$ cat config.mk
export PLATFORM = asap7
export DESIGN_NAME = mpd_pad_cfg_loader
export DESIGN_NICKNAME = d
export VERILOG_FILES = /design/src/rtl/mpd_pad_cfg_loader.sv
export SDC_FILE = /design/constraint.sdc
export NUM_CORES = 2
export LEC_CHECK = 0
export ABC_AREA = 1
export BUFFER_PORTS_ARGS = -buffer_cell BUFx2_ASAP7_75t_R
export CAP_MARGIN = 20
export CORE_AREA = 3 3 38.4 38.6
export CORNER = TC
export CTS_CLUSTER_DIAMETER = 50
export CTS_CLUSTER_SIZE = 16
export DETAILED_ROUTE_END_ITERATION = 8
export DIE_AREA = 0 0 41.4 41.6
export HOLD_SLACK_MARGIN = 5.0
export PLACE_DENSITY_LB_ADDON = 0.3
export SLEW_MARGIN = 40
export SYNTH_ARGS = -nofsm -noshare
export SYNTH_HDL_FRONTEND = slang
export SYNTH_SLANG_ARGS = --single-unit
export TNS_END_PERCENT = 100
$ cat constraint.sdc
# times in ps, capacitances in fF
create_clock -name i_clk -period 270 [get_ports i_clk]
set_clock_uncertainty 5 [all_clocks]
set_input_delay 40.5 -clock i_clk [delete_from_list [all_inputs] [get_ports i_clk]]
set_output_delay 40.5 -clock i_clk [all_outputs]
set_load 5 [all_outputs]
$ cat src/rtl/mpd_pad_cfg_loader.sv
// Bit-bang serial loader that checks a header and an exact bit count, then commits pad configuration atomically.
// Optional feature MPD_CFG_READBACK_EN adds o_sdout, which shifts out the current configuration during the payload.
module mpd_pad_cfg_loader #(
    parameter int NUM_PADS    = 44,
    parameter int CFG_BITS    = 13,
    parameter int SYNC_STAGES = 2,
    parameter logic [15:0] HEADER = 16'hFAB5,
    parameter logic [NUM_PADS*CFG_BITS-1:0] CFG_DEFAULT = {(NUM_PADS*CFG_BITS){1'b0}}
) (
    input  logic                           i_clk,
    input  logic                           i_reset,
    input  logic                           i_sclk,
    input  logic                           i_sdata,
    input  logic                           i_sel,
    output logic [NUM_PADS*CFG_BITS-1:0]   o_pad_cfg,
    output logic                           o_cfg_valid,
    output logic                           o_cfg_err,
`ifdef MPD_CFG_READBACK_EN
    output logic                           o_sdout,
`endif
    output logic                           o_busy
);

    localparam int CFG_W      = NUM_PADS * CFG_BITS;
    localparam int FRAME_BITS = 16 + CFG_W;
    localparam int CNT_W      = $clog2(FRAME_BITS + 1);
    localparam int WARM_W     = $clog2(SYNC_STAGES + 2);
    localparam logic [CNT_W-1:0]  FRAME_CNT = CNT_W'(FRAME_BITS);
    localparam logic [CNT_W-1:0]  HDR_LAST  = CNT_W'(15);
    localparam logic [WARM_W-1:0] WARM_DONE = WARM_W'(SYNC_STAGES + 1);

    typedef enum logic [2:0] {
        ST_IDLE    = 3'd0,
        ST_HEADER  = 3'd1,
        ST_PAYLOAD = 3'd2,
        ST_FULL    = 3'd3,
        ST_ERROR   = 3'd4
    } state_t;

    state_t                   state_r;
    logic [SYNC_STAGES-1:0]   sclk_sync_r;
    logic [SYNC_STAGES-1:0]   sdata_sync_r;
    logic [SYNC_STAGES-1:0]   sel_sync_r;
    logic                     sclk_d_r;
    logic                     sdata_d_r;
    logic                     sel_d_r;
    logic [WARM_W-1:0]        warm_cnt_r;
    logic                     sclk_rise_r;
    logic                     sel_rise_r;
    logic                     sel_fall_r;
    logic                     sclk_rise_s;
    logic                     sel_rise_s;
    logic                     sel_fall_s;
    logic [CNT_W-1:0]         bit_cnt_r;
    logic [CNT_W-1:0]         cnt_inc_s;
    logic [14:0]              hdr_r;
    logic [CFG_W-1:0]         shadow_r;
    logic                     shadow_shift_s;

    // Synchronise the bit-bang inputs and keep one delayed copy of each for edge detection
    always_ff @(posedge i_clk) begin
        if (i_reset) begin
            sclk_sync_r  <= {SYNC_STAGES{1'b0}};
            sdata_sync_r <= {SYNC_STAGES{1'b0}};
            sel_sync_r   <= {SYNC_STAGES{1'b0}};
            sclk_d_r     <= 1'b0;
            sdata_d_r    <= 1'b0;
            sel_d_r      <= 1'b0;
        end else begin
            sclk_sync_r  <= {sclk_sync_r[SYNC_STAGES-2:0], i_sclk};
            sdata_sync_r <= {sdata_sync_r[SYNC_STAGES-2:0], i_sdata};
            sel_sync_r   <= {sel_sync_r[SYNC_STAGES-2:0], i_sel};
            sclk_d_r     <= sclk_sync_r[SYNC_STAGES-1];
            sdata_d_r    <= sdata_sync_r[SYNC_STAGES-1];
            sel_d_r      <= sel_sync_r[SYNC_STAGES-1];
        end
    end

    assign sclk_rise_s = sclk_sync_r[SYNC_STAGES-1] & ~sclk_d_r;
    assign sel_rise_s  = sel_sync_r[SYNC_STAGES-1] & ~sel_d_r;
    assign sel_fall_s  = ~sel_sync_r[SYNC_STAGES-1] & sel_d_r;

    // Register edge pulses; masked until the pipeline has refilled after reset, so a sel held high cannot open a frame
    always_ff @(posedge i_clk) begin
        if (i_reset) begin
            warm_cnt_r  <= {WARM_W{1'b0}};
            sclk_rise_r <= 1'b0;
            sel_rise_r  <= 1'b0;
            sel_fall_r  <= 1'b0;
        end else if (warm_cnt_r != WARM_DONE) begin
            warm_cnt_r  <= warm_cnt_r + WARM_W'(1);
            sclk_rise_r <= 1'b0;
            sel_rise_r  <= 1'b0;
            sel_fall_r  <= 1'b0;
        end else begin
            warm_cnt_r  <= warm_cnt_r;
            sclk_rise_r <= sclk_rise_s;
            sel_rise_r  <= sel_rise_s;
            sel_fall_r  <= sel_fall_s;
        end
    end

    // Saturating increment of the frame bit counter
    always_comb begin
        cnt_inc_s = bit_cnt_r;
        if (bit_cnt_r == FRAME_CNT) begin
            cnt_inc_s = bit_cnt_r;
        end else begin
            cnt_inc_s = bit_cnt_r + CNT_W'(1);
        end
    end

    // A sel fall in the same cycle wins over an sclk edge, so the shadow only shifts without one
    assign shadow_shift_s = (state_r == ST_PAYLOAD) & sclk_rise_r & ~sel_fall_r;

    // Payload shadow register; only its contents at commit time matter
    always_ff @(posedge i_clk) begin
        if (shadow_shift_s) begin
            shadow_r <= {shadow_r[CFG_W-2:0], sdata_d_r};
        end else begin
            shadow_r <= shadow_r;
        end
    end

`ifdef MPD_CFG_READBACK_EN
    logic [CNT_W-1:0] rb_idx_s;
    // Bit of the current configuration presented after this payload edge
    assign rb_idx_s = FRAME_CNT - CNT_W'(2) - bit_cnt_r;
`endif

    // Frame state machine with registered outputs
    always_ff @(posedge i_clk) begin
        if (i_reset) begin
            state_r     <= ST_IDLE;
            bit_cnt_r   <= {CNT_W{1'b0}};
            hdr_r       <= 15'h0000;
            o_pad_cfg   <= CFG_DEFAULT;
            o_cfg_valid <= 1'b0;
            o_cfg_err   <= 1'b0;
            o_busy      <= 1'b0;
`ifdef MPD_CFG_READBACK_EN
            o_sdout     <= 1'b0;
`endif
        end else begin
            case (state_r)
                ST_IDLE: begin
                    if (sel_rise_r) begin
                        bit_cnt_r <= {CNT_W{1'b0}};
                        o_cfg_err <= 1'b0;
                        o_busy    <= 1'b1;
                        state_r   <= ST_HEADER;
                    end
                end
                ST_HEADER: begin
                    if (sel_fall_r) begin
                        o_cfg_err <= 1'b1;
                        o_busy    <= 1'b0;
                        state_r   <= ST_IDLE;
                    end else if (sclk_rise_r) begin
                        hdr_r     <= {hdr_r[13:0], sdata_d_r};
                        bit_cnt_r <= cnt_inc_s;
                        if (bit_cnt_r == HDR_LAST) begin
                            if ({hdr_r, sdata_d_r} == HEADER) begin
                                state_r <= ST_PAYLOAD;
`ifdef MPD_CFG_READBACK_EN
                                o_sdout <= o_pad_cfg[CFG_W-1];
`endif
                            end else begin
                                o_busy  <= 1'b0;
                                state_r <= ST_ERROR;
                            end
                        end
                    end
                end
                ST_PAYLOAD: begin
                    if (sel_fall_r) begin
                        o_cfg_err <= 1'b1;
                        o_busy    <= 1'b0;
                        state_r   <= ST_IDLE;
`ifdef MPD_CFG_READBACK_EN
                        o_sdout   <= 1'b0;
`endif
                    end else if (sclk_rise_r) begin
                        bit_cnt_r <= cnt_inc_s;
                        if (cnt_inc_s == FRAME_CNT) begin
                            o_busy  <= 1'b0;
                            state_r <= ST_FULL;
`ifdef MPD_CFG_READBACK_EN
                            o_sdout <= 1'b0;
`endif
                        end else begin
`ifdef MPD_CFG_READBACK_EN
                            o_sdout <= o_pad_cfg[rb_idx_s];
`endif
                        end
                    end
                end
                ST_FULL: begin
                    if (sel_fall_r) begin
                        o_pad_cfg   <= shadow_r;
                        o_cfg_valid <= 1'b1;
                        state_r     <= ST_IDLE;
                    end else if (sclk_rise_r) begin
                        state_r <= ST_ERROR;
                    end
                end
                ST_ERROR: begin
                    if (sel_fall_r) begin
                        o_cfg_err <= 1'b1;
                        state_r   <= ST_IDLE;
                    end
                end
                default: begin
                    o_busy  <= 1'b0;
                    state_r <= ST_IDLE;
                end
            endcase
        end
    end

endmodule

$ cat asap7_excerpts/config.mk
# Excerpt of asap7/config.mk
# A value set with ?= is a default, which the design's own settings replace.
export DONT_USE_CELLS          = *x1p*_ASAP7* *xp*_ASAP7*
export DONT_USE_CELLS          += SDF* ICG*
export IO_PLACER_H             ?= M4
export IO_PLACER_V             ?= M5
export PLACE_DENSITY ?= 0.60
export MIN_ROUTING_LAYER       ?= M2
export MIN_CLK_ROUTING_LAYER   ?= M4
export MAX_ROUTING_LAYER       ?= M7
$ cat asap7_excerpts/tech.lef
# Excerpt of asap7/lef/asap7_tech_1x_201209.lef
LAYER M1
  TYPE ROUTING ;
  DIRECTION VERTICAL ;
  PITCH 0.036 ;
  WIDTH 0.018 ;
END M1
LAYER M2
  TYPE ROUTING ;
  DIRECTION HORIZONTAL ;
  WIDTH 0.018 ;
  PITCH 0.045 0.036 ;
END M2
LAYER M3
  TYPE ROUTING ;
  DIRECTION VERTICAL ;
  PITCH 0.036 ;
  WIDTH 0.018 ;
END M3
LAYER M4
  TYPE ROUTING ;
  DIRECTION HORIZONTAL ;
  PITCH 0.048 ;
  WIDTH 0.024 ;
END M4
LAYER M5
  TYPE ROUTING ;
  DIRECTION VERTICAL ;
  PITCH 0.048 ;
  WIDTH 0.024 ;
END M5
LAYER M6
  TYPE ROUTING ;
  DIRECTION HORIZONTAL ;
  PITCH 0.064 ;
  WIDTH 0.032 ;
END M6
LAYER M7
  TYPE ROUTING ;
  DIRECTION VERTICAL ;
  PITCH 0.064 ;
  WIDTH 0.032 ;
  TYPE ROUTING ;
  DIRECTION VERTICAL ;
END M7
# Excerpt of asap7/lef/asap7sc7p5t_28_R_1x_220121a.lef
SITE asap7sc7p5t
  CLASS CORE ;
  SIZE 0.054 BY 0.270 ;
END asap7sc7p5t
$ cat asap7_excerpts/setRC.tcl
# Excerpt of asap7/setRC.tcl
# kohm/um and fF/um, for estimates until the routed wires are extracted.
set_layer_rc -layer M2 -resistance 4.62311E-02 -capacitance 1.84542E-01
set_layer_rc -layer M3 -resistance 3.63251E-02 -capacitance 1.53955E-01
set_layer_rc -layer M4 -resistance 2.03083E-02 -capacitance 1.89434E-01
set_layer_rc -layer M5 -resistance 1.93005E-02 -capacitance 1.71593E-01
set_layer_rc -layer M6 -resistance 1.18619E-02 -capacitance 1.76146E-01
set_layer_rc -layer M7 -resistance 1.25311E-02 -capacitance 1.47030E-01
set_wire_rc -signal -resistance 3.23151E-02 -capacitance 1.73323E-01
set_wire_rc -clock -resistance 5.13971E-02 -capacitance 1.44549E-01
$ cat asap7_excerpts/cells.lib
/* An excerpt, not the whole library; the values are those that the flow read. Cells: for some kinds
   of gate, the type with the most total area after synthesis. It also covers part of the worst
   setup path after synthesis. Some of that path's arcs have their delay table, with only the index
   points near the path's slews and loads. Of an arc's conditions, only those that set its delay on
   the path are kept. All files have the units and conditions of the first. Everything else is left
   out. */
/* asap7/lib/NLDM/asap7sc7p5t_INVBUF_RVT_TT_nldm_220122.lib.gz */
library (asap7sc7p5t_INVBUF_RVT_TT_nldm_211120) {
  delay_model : table_lookup;
  capacitive_load_unit (1,ff);
  leakage_power_unit : "1pW";
  time_unit : "1ps";
  voltage_unit : "1V";
  nom_temperature : 25;
  nom_voltage : 0.7;
  operating_conditions (PVT_0P7V_25C) {
    process : 1;
    temperature : 25;
    voltage : 0.7;
  }
  cell (INVx1_ASAP7_75t_R) {
    area : 0.04374;
    leakage_power () {
      value : 51.1588;
    }
    pin (Y) {
      direction : output;
      function : "!A";
    }
    pin (A) {
      direction : input;
      capacitance : 0.619928;
    }
  }
}
/* asap7/lib/NLDM/asap7sc7p5t_OA_RVT_TT_nldm_211120.lib.gz */
library (asap7sc7p5t_OA_RVT_TT_nldm_211120) {
  cell (OA21x2_ASAP7_75t_R) {
    area : 0.10206;
    leakage_power () {
      value : 177.822;
    }
    pin (Y) {
      direction : output;
      function : "(A1 * B) + (A2 * B)";
    }
    pin (A1) {
      direction : input;
      capacitance : 0.554684;
    }
    pin (A2) {
      direction : input;
      capacitance : 0.584891;
    }
    pin (B) {
      direction : input;
      capacitance : 0.572654;
    }
  }
}
/* asap7/lib/NLDM/asap7sc7p5t_SEQ_RVT_TT_nldm_220123.lib */
library (asap7sc7p5t_SEQ_RVT_TT_nldm_220123) {
  lu_table_template (delay_template_7x7) {
    variable_1 : input_net_transition;
    variable_2 : total_output_net_capacitance;
  }
  cell (DFFHQNx1_ASAP7_75t_R) {
    area : 0.2916;
    leakage_power () {
      value : 229.737;
    }
    pin (QN) {
      direction : output;
      function : "IQN";
      timing () {
        related_pin : "CLK";
        timing_sense : non_unate;
        timing_type : rising_edge;
        cell_rise (delay_template_7x7) {
          index_1 ("5, 10");
          index_2 ("2.88, 5.76, 11.52");
          values ( \
            "59.6949, 73.0025, 96.6372", \
            "61.4278, 74.7336, 98.3684" \
          );
        }
      }
    }
    pin (CLK) {
      direction : input;
      capacitance : 0.474736;
    }
    pin (D) {
      direction : input;
      capacitance : 0.558822;
    }
    ff (IQN,IQNN) {
      clocked_on : "CLK";
      next_state : "!D";
    }
  }
}
/* asap7/lib/NLDM/asap7sc7p5t_SIMPLE_RVT_TT_nldm_211120.lib.gz */
library (asap7sc7p5t_SIMPLE_RVT_TT_nldm_211120) {
  lu_table_template (delay_template_7x7_x1) {
    variable_1 : input_net_transition;
    variable_2 : total_output_net_capacitance;
  }
  cell (NAND3x1_ASAP7_75t_R) {
    area : 0.16038;
    pin (Y) {
      direction : output;
      function : "(!A) + (!B) + (!C)";
      timing () {
        related_pin : "A";
        timing_sense : negative_unate;
        timing_type : combinational;
        cell_fall (delay_template_7x7_x1) {
          index_1 ("40, 80");
          index_2 ("0.72, 1.44, 2.88");
          values ( \
            "13.0771, 16.8545, 22.8364", \
            "15.7842, 20.8201, 29.0211" \
          );
        }
      }
    }
    pin (A) {
      direction : input;
      capacitance : 1.29358;
    }
    pin (B) {
      direction : input;
      capacitance : 1.26033;
    }
    pin (C) {
      direction : input;
      capacitance : 1.208;
    }
  }
  cell (NOR3x1_ASAP7_75t_R) {
    area : 0.16038;
    pin (Y) {
      direction : output;
      function : "(!A * !B * !C)";
      timing () {
        related_pin : "A";
        timing_sense : negative_unate;
        timing_type : combinational;
        cell_fall (delay_template_7x7_x1) {
          index_1 ("20, 40");
          index_2 ("1.44, 2.88");
          values ( \
            "16.1143, 21.1043", \
            "21.0426, 27.5127" \
          );
        }
      }
    }
    pin (A) {
      direction : input;
      capacitance : 1.31584;
    }
    pin (B) {
      direction : input;
      capacitance : 1.27821;
    }
    pin (C) {
      direction : input;
      capacitance : 1.2352;
    }
  }
  cell (XOR2x2_ASAP7_75t_R) {
    area : 0.16038;
    pin (Y) {
      direction : output;
      function : "(A * !B) + (!A * B)";
      timing () {
        related_pin : "A";
        timing_sense : positive_unate;
        timing_type : combinational;
        when : "!B";
        cell_fall (delay_template_7x7_x1) {
          index_1 ("20, 40");
          index_2 ("1.44, 2.88, 5.76");
          values ( \
            "30.7629, 34.3756, 40.287", \
            "37.2892, 40.904, 46.8308" \
          );
        }
      }
    }
    pin (A) {
      direction : input;
      capacitance : 0.920837;
    }
    pin (B) {
      direction : input;
      capacitance : 0.972031;
    }
  }
}
## The excerpt's cells in the synthesized netlist

Cells by type:

| library cell | number | area of all instances (µm²) |
|---|---|---|
| DFFHQNx1 | 1189 | 346.712 |
| OA21x2 | 1149 | 117.267 |
| INVx1 | 1186 | 51.876 |
| NAND3x1 | 6 | 0.962 |
| XOR2x2 | 4 | 0.642 |
| NOR3x1 | 2 | 0.321 |
| other types (26) | 1622 | 141.499 |
| all cells | 5158 | 659.278 |

## Worst setup path after synthesis, arc by arc

OpenSTA, ideal clock, no wires.

- Kind: register to register
- Clock arrival at the launching flip-flop: 0.0 ps

Arcs:

| library cell | arc | transitions | input transition (ps) | load (fF) | cell delay (ps) |
|---|---|---|---|---|---|
| DFFHQNx1 | CLK->QN | rise->rise | 0.0 | 5.32 | 69.2 |
| NOR2x2 | A->Y | rise->fall | 57.1 | 5.96 | 32.6 |
| NAND3x2 | A->Y | fall->rise | 35.4 | 5.11 | 28.4 |
| NOR3x1 | A->Y | rise->fall | 36.3 | 2.46 | 24.5 |
| XOR2x2 | A->Y | fall->fall | 31.6 | 1.01 | 33.5 |
| NOR2x1 | B->Y | fall->rise | 10.8 | 0.99 | 11.0 |
| NAND2x1 | B->Y | rise->fall | 14.0 | 0.96 | 9.8 |
| AOI21x1 | A2->Y | fall->rise | 11.2 | 3.88 | 24.3 |
| NAND3x1 | A->Y | rise->fall | 40.3 | 0.96 | 14.4 |
| AOI21x1 | A2->Y | fall->rise | 18.2 | 0.56 | 12.9 |

- Arrival: 260.6 ps
- Required time: 243.4 ps
- Setup slack: -17.3 ps

==> out/results.md <==
## Drt
* routed wirelength normalized by instance count: 2.46 um
* routed via count divided by cell count: 7.03
* M3 Routed Length: 6900 um
* antenna violation net count after detailed routing: 0
* detailed-route via count: 43072
* starting DRC count in detailed routing: 874
* wirelength, routed: 15100 um
* number of iterations in the first detailed-routing pass: 6
* Remaining DRCs: 0
* amount of wire on M4 after detailed routing: 1870 um
* post-route M2 wirelength: 5600 um

## Synth
* share of the yosys chip area belonging to registers: 52.6%
* flip-flop and latch count after synthesis: 1189
* area fraction of the dominant cell type after synthesis: 52.6%
* Syn Nets: 5163
* Post-synth top flop: DFFHQNx1_ASAP7_75t_R
* synthesized area per cell: 0.128 um^2
* share of the synthesized area in compound gates (AO/OA/AOI/OAI): 26.2%
* gate count of the mapped netlist: 5158
* largest area contributor in the netlist: DFFHQNx1_ASAP7_75t_R
* count of distinct cell types in the synthesized netlist: 32
* mapped cell area: 659 um^2
* number of warning messages in the yosys log: 1
* most numerous cell types in the synthesized netlist: 1189 x DFFHQNx1_ASAP7_75t_R, 1186 x INVx1_ASAP7_75t_R, 1149 x OA21x2_ASAP7_75t_R, 588 x NOR2x1_ASAP7_75t_R, 580 x AO21x1_ASAP7_75t_R
* most repeated cell in the gate-level netlist after synthesis: DFFHQNx1_ASAP7_75t_R
* share of flip-flops with an asynchronous set or reset: 0%
* post-synthesis share of cell area spent on full adders, half adders and majority gates: 0%
* Synth area leaders: DFFHQNx1_ASAP7_75t_R 53%, OA21x2_ASAP7_75t_R 18%, INVx1_ASAP7_75t_R 7.9%, NOR2x1_ASAP7_75t_R 7.8%, AO21x1_ASAP7_75t_R 7.7%
* basic-gate share of the synthesized area counting and, or, nand and nor cells: 9.13%
* main combinational cell family by area after synthesis: compound AO/OA/AOI/OAI gates
* xor and xnor area share after synthesis: 0.124%

## Floorplan
* Die Span Y: 41.6 um
* width of the die: 41.4 um
* number of primary I/O pins: 580
* area of the core: 1240 um^2
* Die Footprint: 1720 um^2
* Core Rows: 130
* starting utilization of the core area: 53.1%

## STA
* worst-case hold slack: 15.9 ps
* pins over their slew limit: 0
* maximum clock rate: 3380 MHz
* total setup violations reported at the end of the flow: 958
* setup TNS after final layout: -12136 ps
* Worst slew margin: 56.1%
* final critical-path share of the clock period: 110%
* unrepaired setup endpoints after global routing: yes
* endpoints failing hold: 0
* time the worst path needs with I/O delays and setup: 296 ps
* final setup slack of the worst path: -26.0 ps
* Worst Tran Pin Value: 140 ps

## Critical path
* data arrival at the endpoint of the critical path: 390 ps
* setup slack of the most critical reg-to-reg path: -26 ps
* Critical Path Sink Type: flip-flop
* required arrival time at the worst endpoint: 364 ps
* largest driver fanout on the critical path: 38
* CP Class: reg -> reg
* kind of start point of the critical path: flip-flop

## Clocking
* master cell of the clock root buffer: BUFx8_ASAP7_75t_R
* clock slew at reported path FFs: 14 ps
* clk buf depth: 3
* worst skew pair latency: 112 ps
* Clock H-tree levels: 3
* total clock sinks: 1189
* number of buffers inserted during clock tree synthesis: 84
* clock tree from TritonCTS: built

## Layout
* fin util: 62.2%
* Layout Cells excl Fill: 6123
* antenna cells: 0
* flip-flop and latch area: 347 um^2
* area occupied by multi-input gates: 237 um^2
* Area growth syn-to-layout: 17.2%
* number of fill cells in the layout: 5965
* nets: 5789
* fraction of layout instances using a drive strength above 1: 38.5%

## Run status
* failing checks: negative setup slack
* outcome: complete, but fails checks

## Power
* PD cells: 12300 nW/um^2
* cell leakage power: 0.921 uW
* worst IR drop on VDD: 6.99 mV

## Placed design
* number of placed instances, taps included: 5892
* routability cong.: 0.567
* IO Port Bufs: 579
* Detailed Place HPWL: 10100 um
* placement-stage worst setup slack: -26.2 ps

## GRT
* global-route wire length before repair: 21700 um
* Remaining Overflow, GRT: 0
* number of global-route vias before repair: 38305
* Global Route Usage Sum: 9.84%
* largest net degree at the start of global routing: 88

## Worst hold path
* class of the tightest hold or removal check: in -> reg

## Flow run
* number of maximum-capacitance violations: 0

## critical path, cell delays in order (launching register included)
cell                  delay [ps]
DFFHQNx1_ASAP7_75t_R          57
BUFx3_ASAP7_75t_R             26
AND3x4_ASAP7_75t_R            29
NAND2x2_ASAP7_75t_R           17
BUFx6f_ASAP7_75t_R            26
BUFx16f_ASAP7_75t_R           24
BUFx16f_ASAP7_75t_R           25
NOR2x1_ASAP7_75t_R            20
AO21x1_ASAP7_75t_R            25
## path summary, 6_finish.rpt
check,from,to,depth (start not counted)
setup / recovery,state_r[0],shadow_r[107],8
hold / removal,i_sclk,sclk_sync_r[0],6
setup reg to reg,state_r[0],shadow_r[107],8
hold reg to reg,sclk_d_r,sclk_rise_r,1
## metal layers
metal	part of all wire [%]	GRT usage, %
M2	37	22.1
M3	46	19.3
M4	12	3.98
M5	4.5	2.77
M6	0	0
M7	0	0
## state kept, by name, indices dropped and copies added, names as in the netlist
signal and count:
bit_cnt_r 10, sdata_d_r 1, sclk_d_r 1, sel_fall_r 1
sclk_sync_r 2, o_busy 1, sel_sync_r 2, sclk_rise_r 1
shadow_r 572, state_r 3, o_cfg_valid 1, sel_rise_r 1
sdata_sync_r 2, o_pad_cfg 572, hdr_r 15, o_cfg_err 1
warm_cnt_r 2, sel_d_r 1
## cells in the final DEF (no fill, tap or decap), drive strengths merged
cell,count
NOR3,2
OA21,1149
OAI21,7
NAND2,35
AO21,580
CKINVDC,7
INV,1194
AND2,16
OR2,1
AO22,5
AND4,1
AO32,3
DFFHQN,1189
OR3,1
XOR2,5
AOI21,9
NAND3,7
OR4,6
OA211,17
BUF,959
AND3,12
NOR2,592
## timing repair
action / CTS / global route
resized for setup: 152 / 139
hold endpoints to repair: 17 / 0
cloned: 46 / 24
setup buffers: 20 / 28
hold buffers: 15 / 0
pin swaps: 63 / 73
endpoints found under the setup margin: 1080 / 1170
## through the flow
stage               total power (uW)  cell area (um^2)
floorplan                       5580               660
global placement                5630               708
detailed placement              5630               708
CTS                             9510               758
global route                    9660               773
finish                          9480               773
## layout make-up
type | instances | share of cell area (%)
sequential | 1189 | 44.9
multi-input combinational | 2448 | 30.7
timing repair buffer | 866 | 12.5
inverter | 1194 | 6.84
clock buffer | 93 | 3.47
tap | 326 | 1.23
clock inverter | 6 | 0.317
timing repair inverter | 1 | 0.0283
## cells by family (layout without fill, tap and decap cells)
family	Yosys count	in the layout
DFF	1189	1189
AOI/OAI and AO/OA	1770	1770
and+or+nand+nor	673	673
xor gates and xnor gates	5	5
buffers and inverters	1521	2160
## report_power, final
part,switching [uW],internal [uW],leakage [uW]
Sequential,6.99,5260,0.260
Combinational,132,83.1,0.617
Clock,1860,2120,0.0442
Total,2000,7470,0.921
No activity file was read; power rests on OpenSTA's default activity.
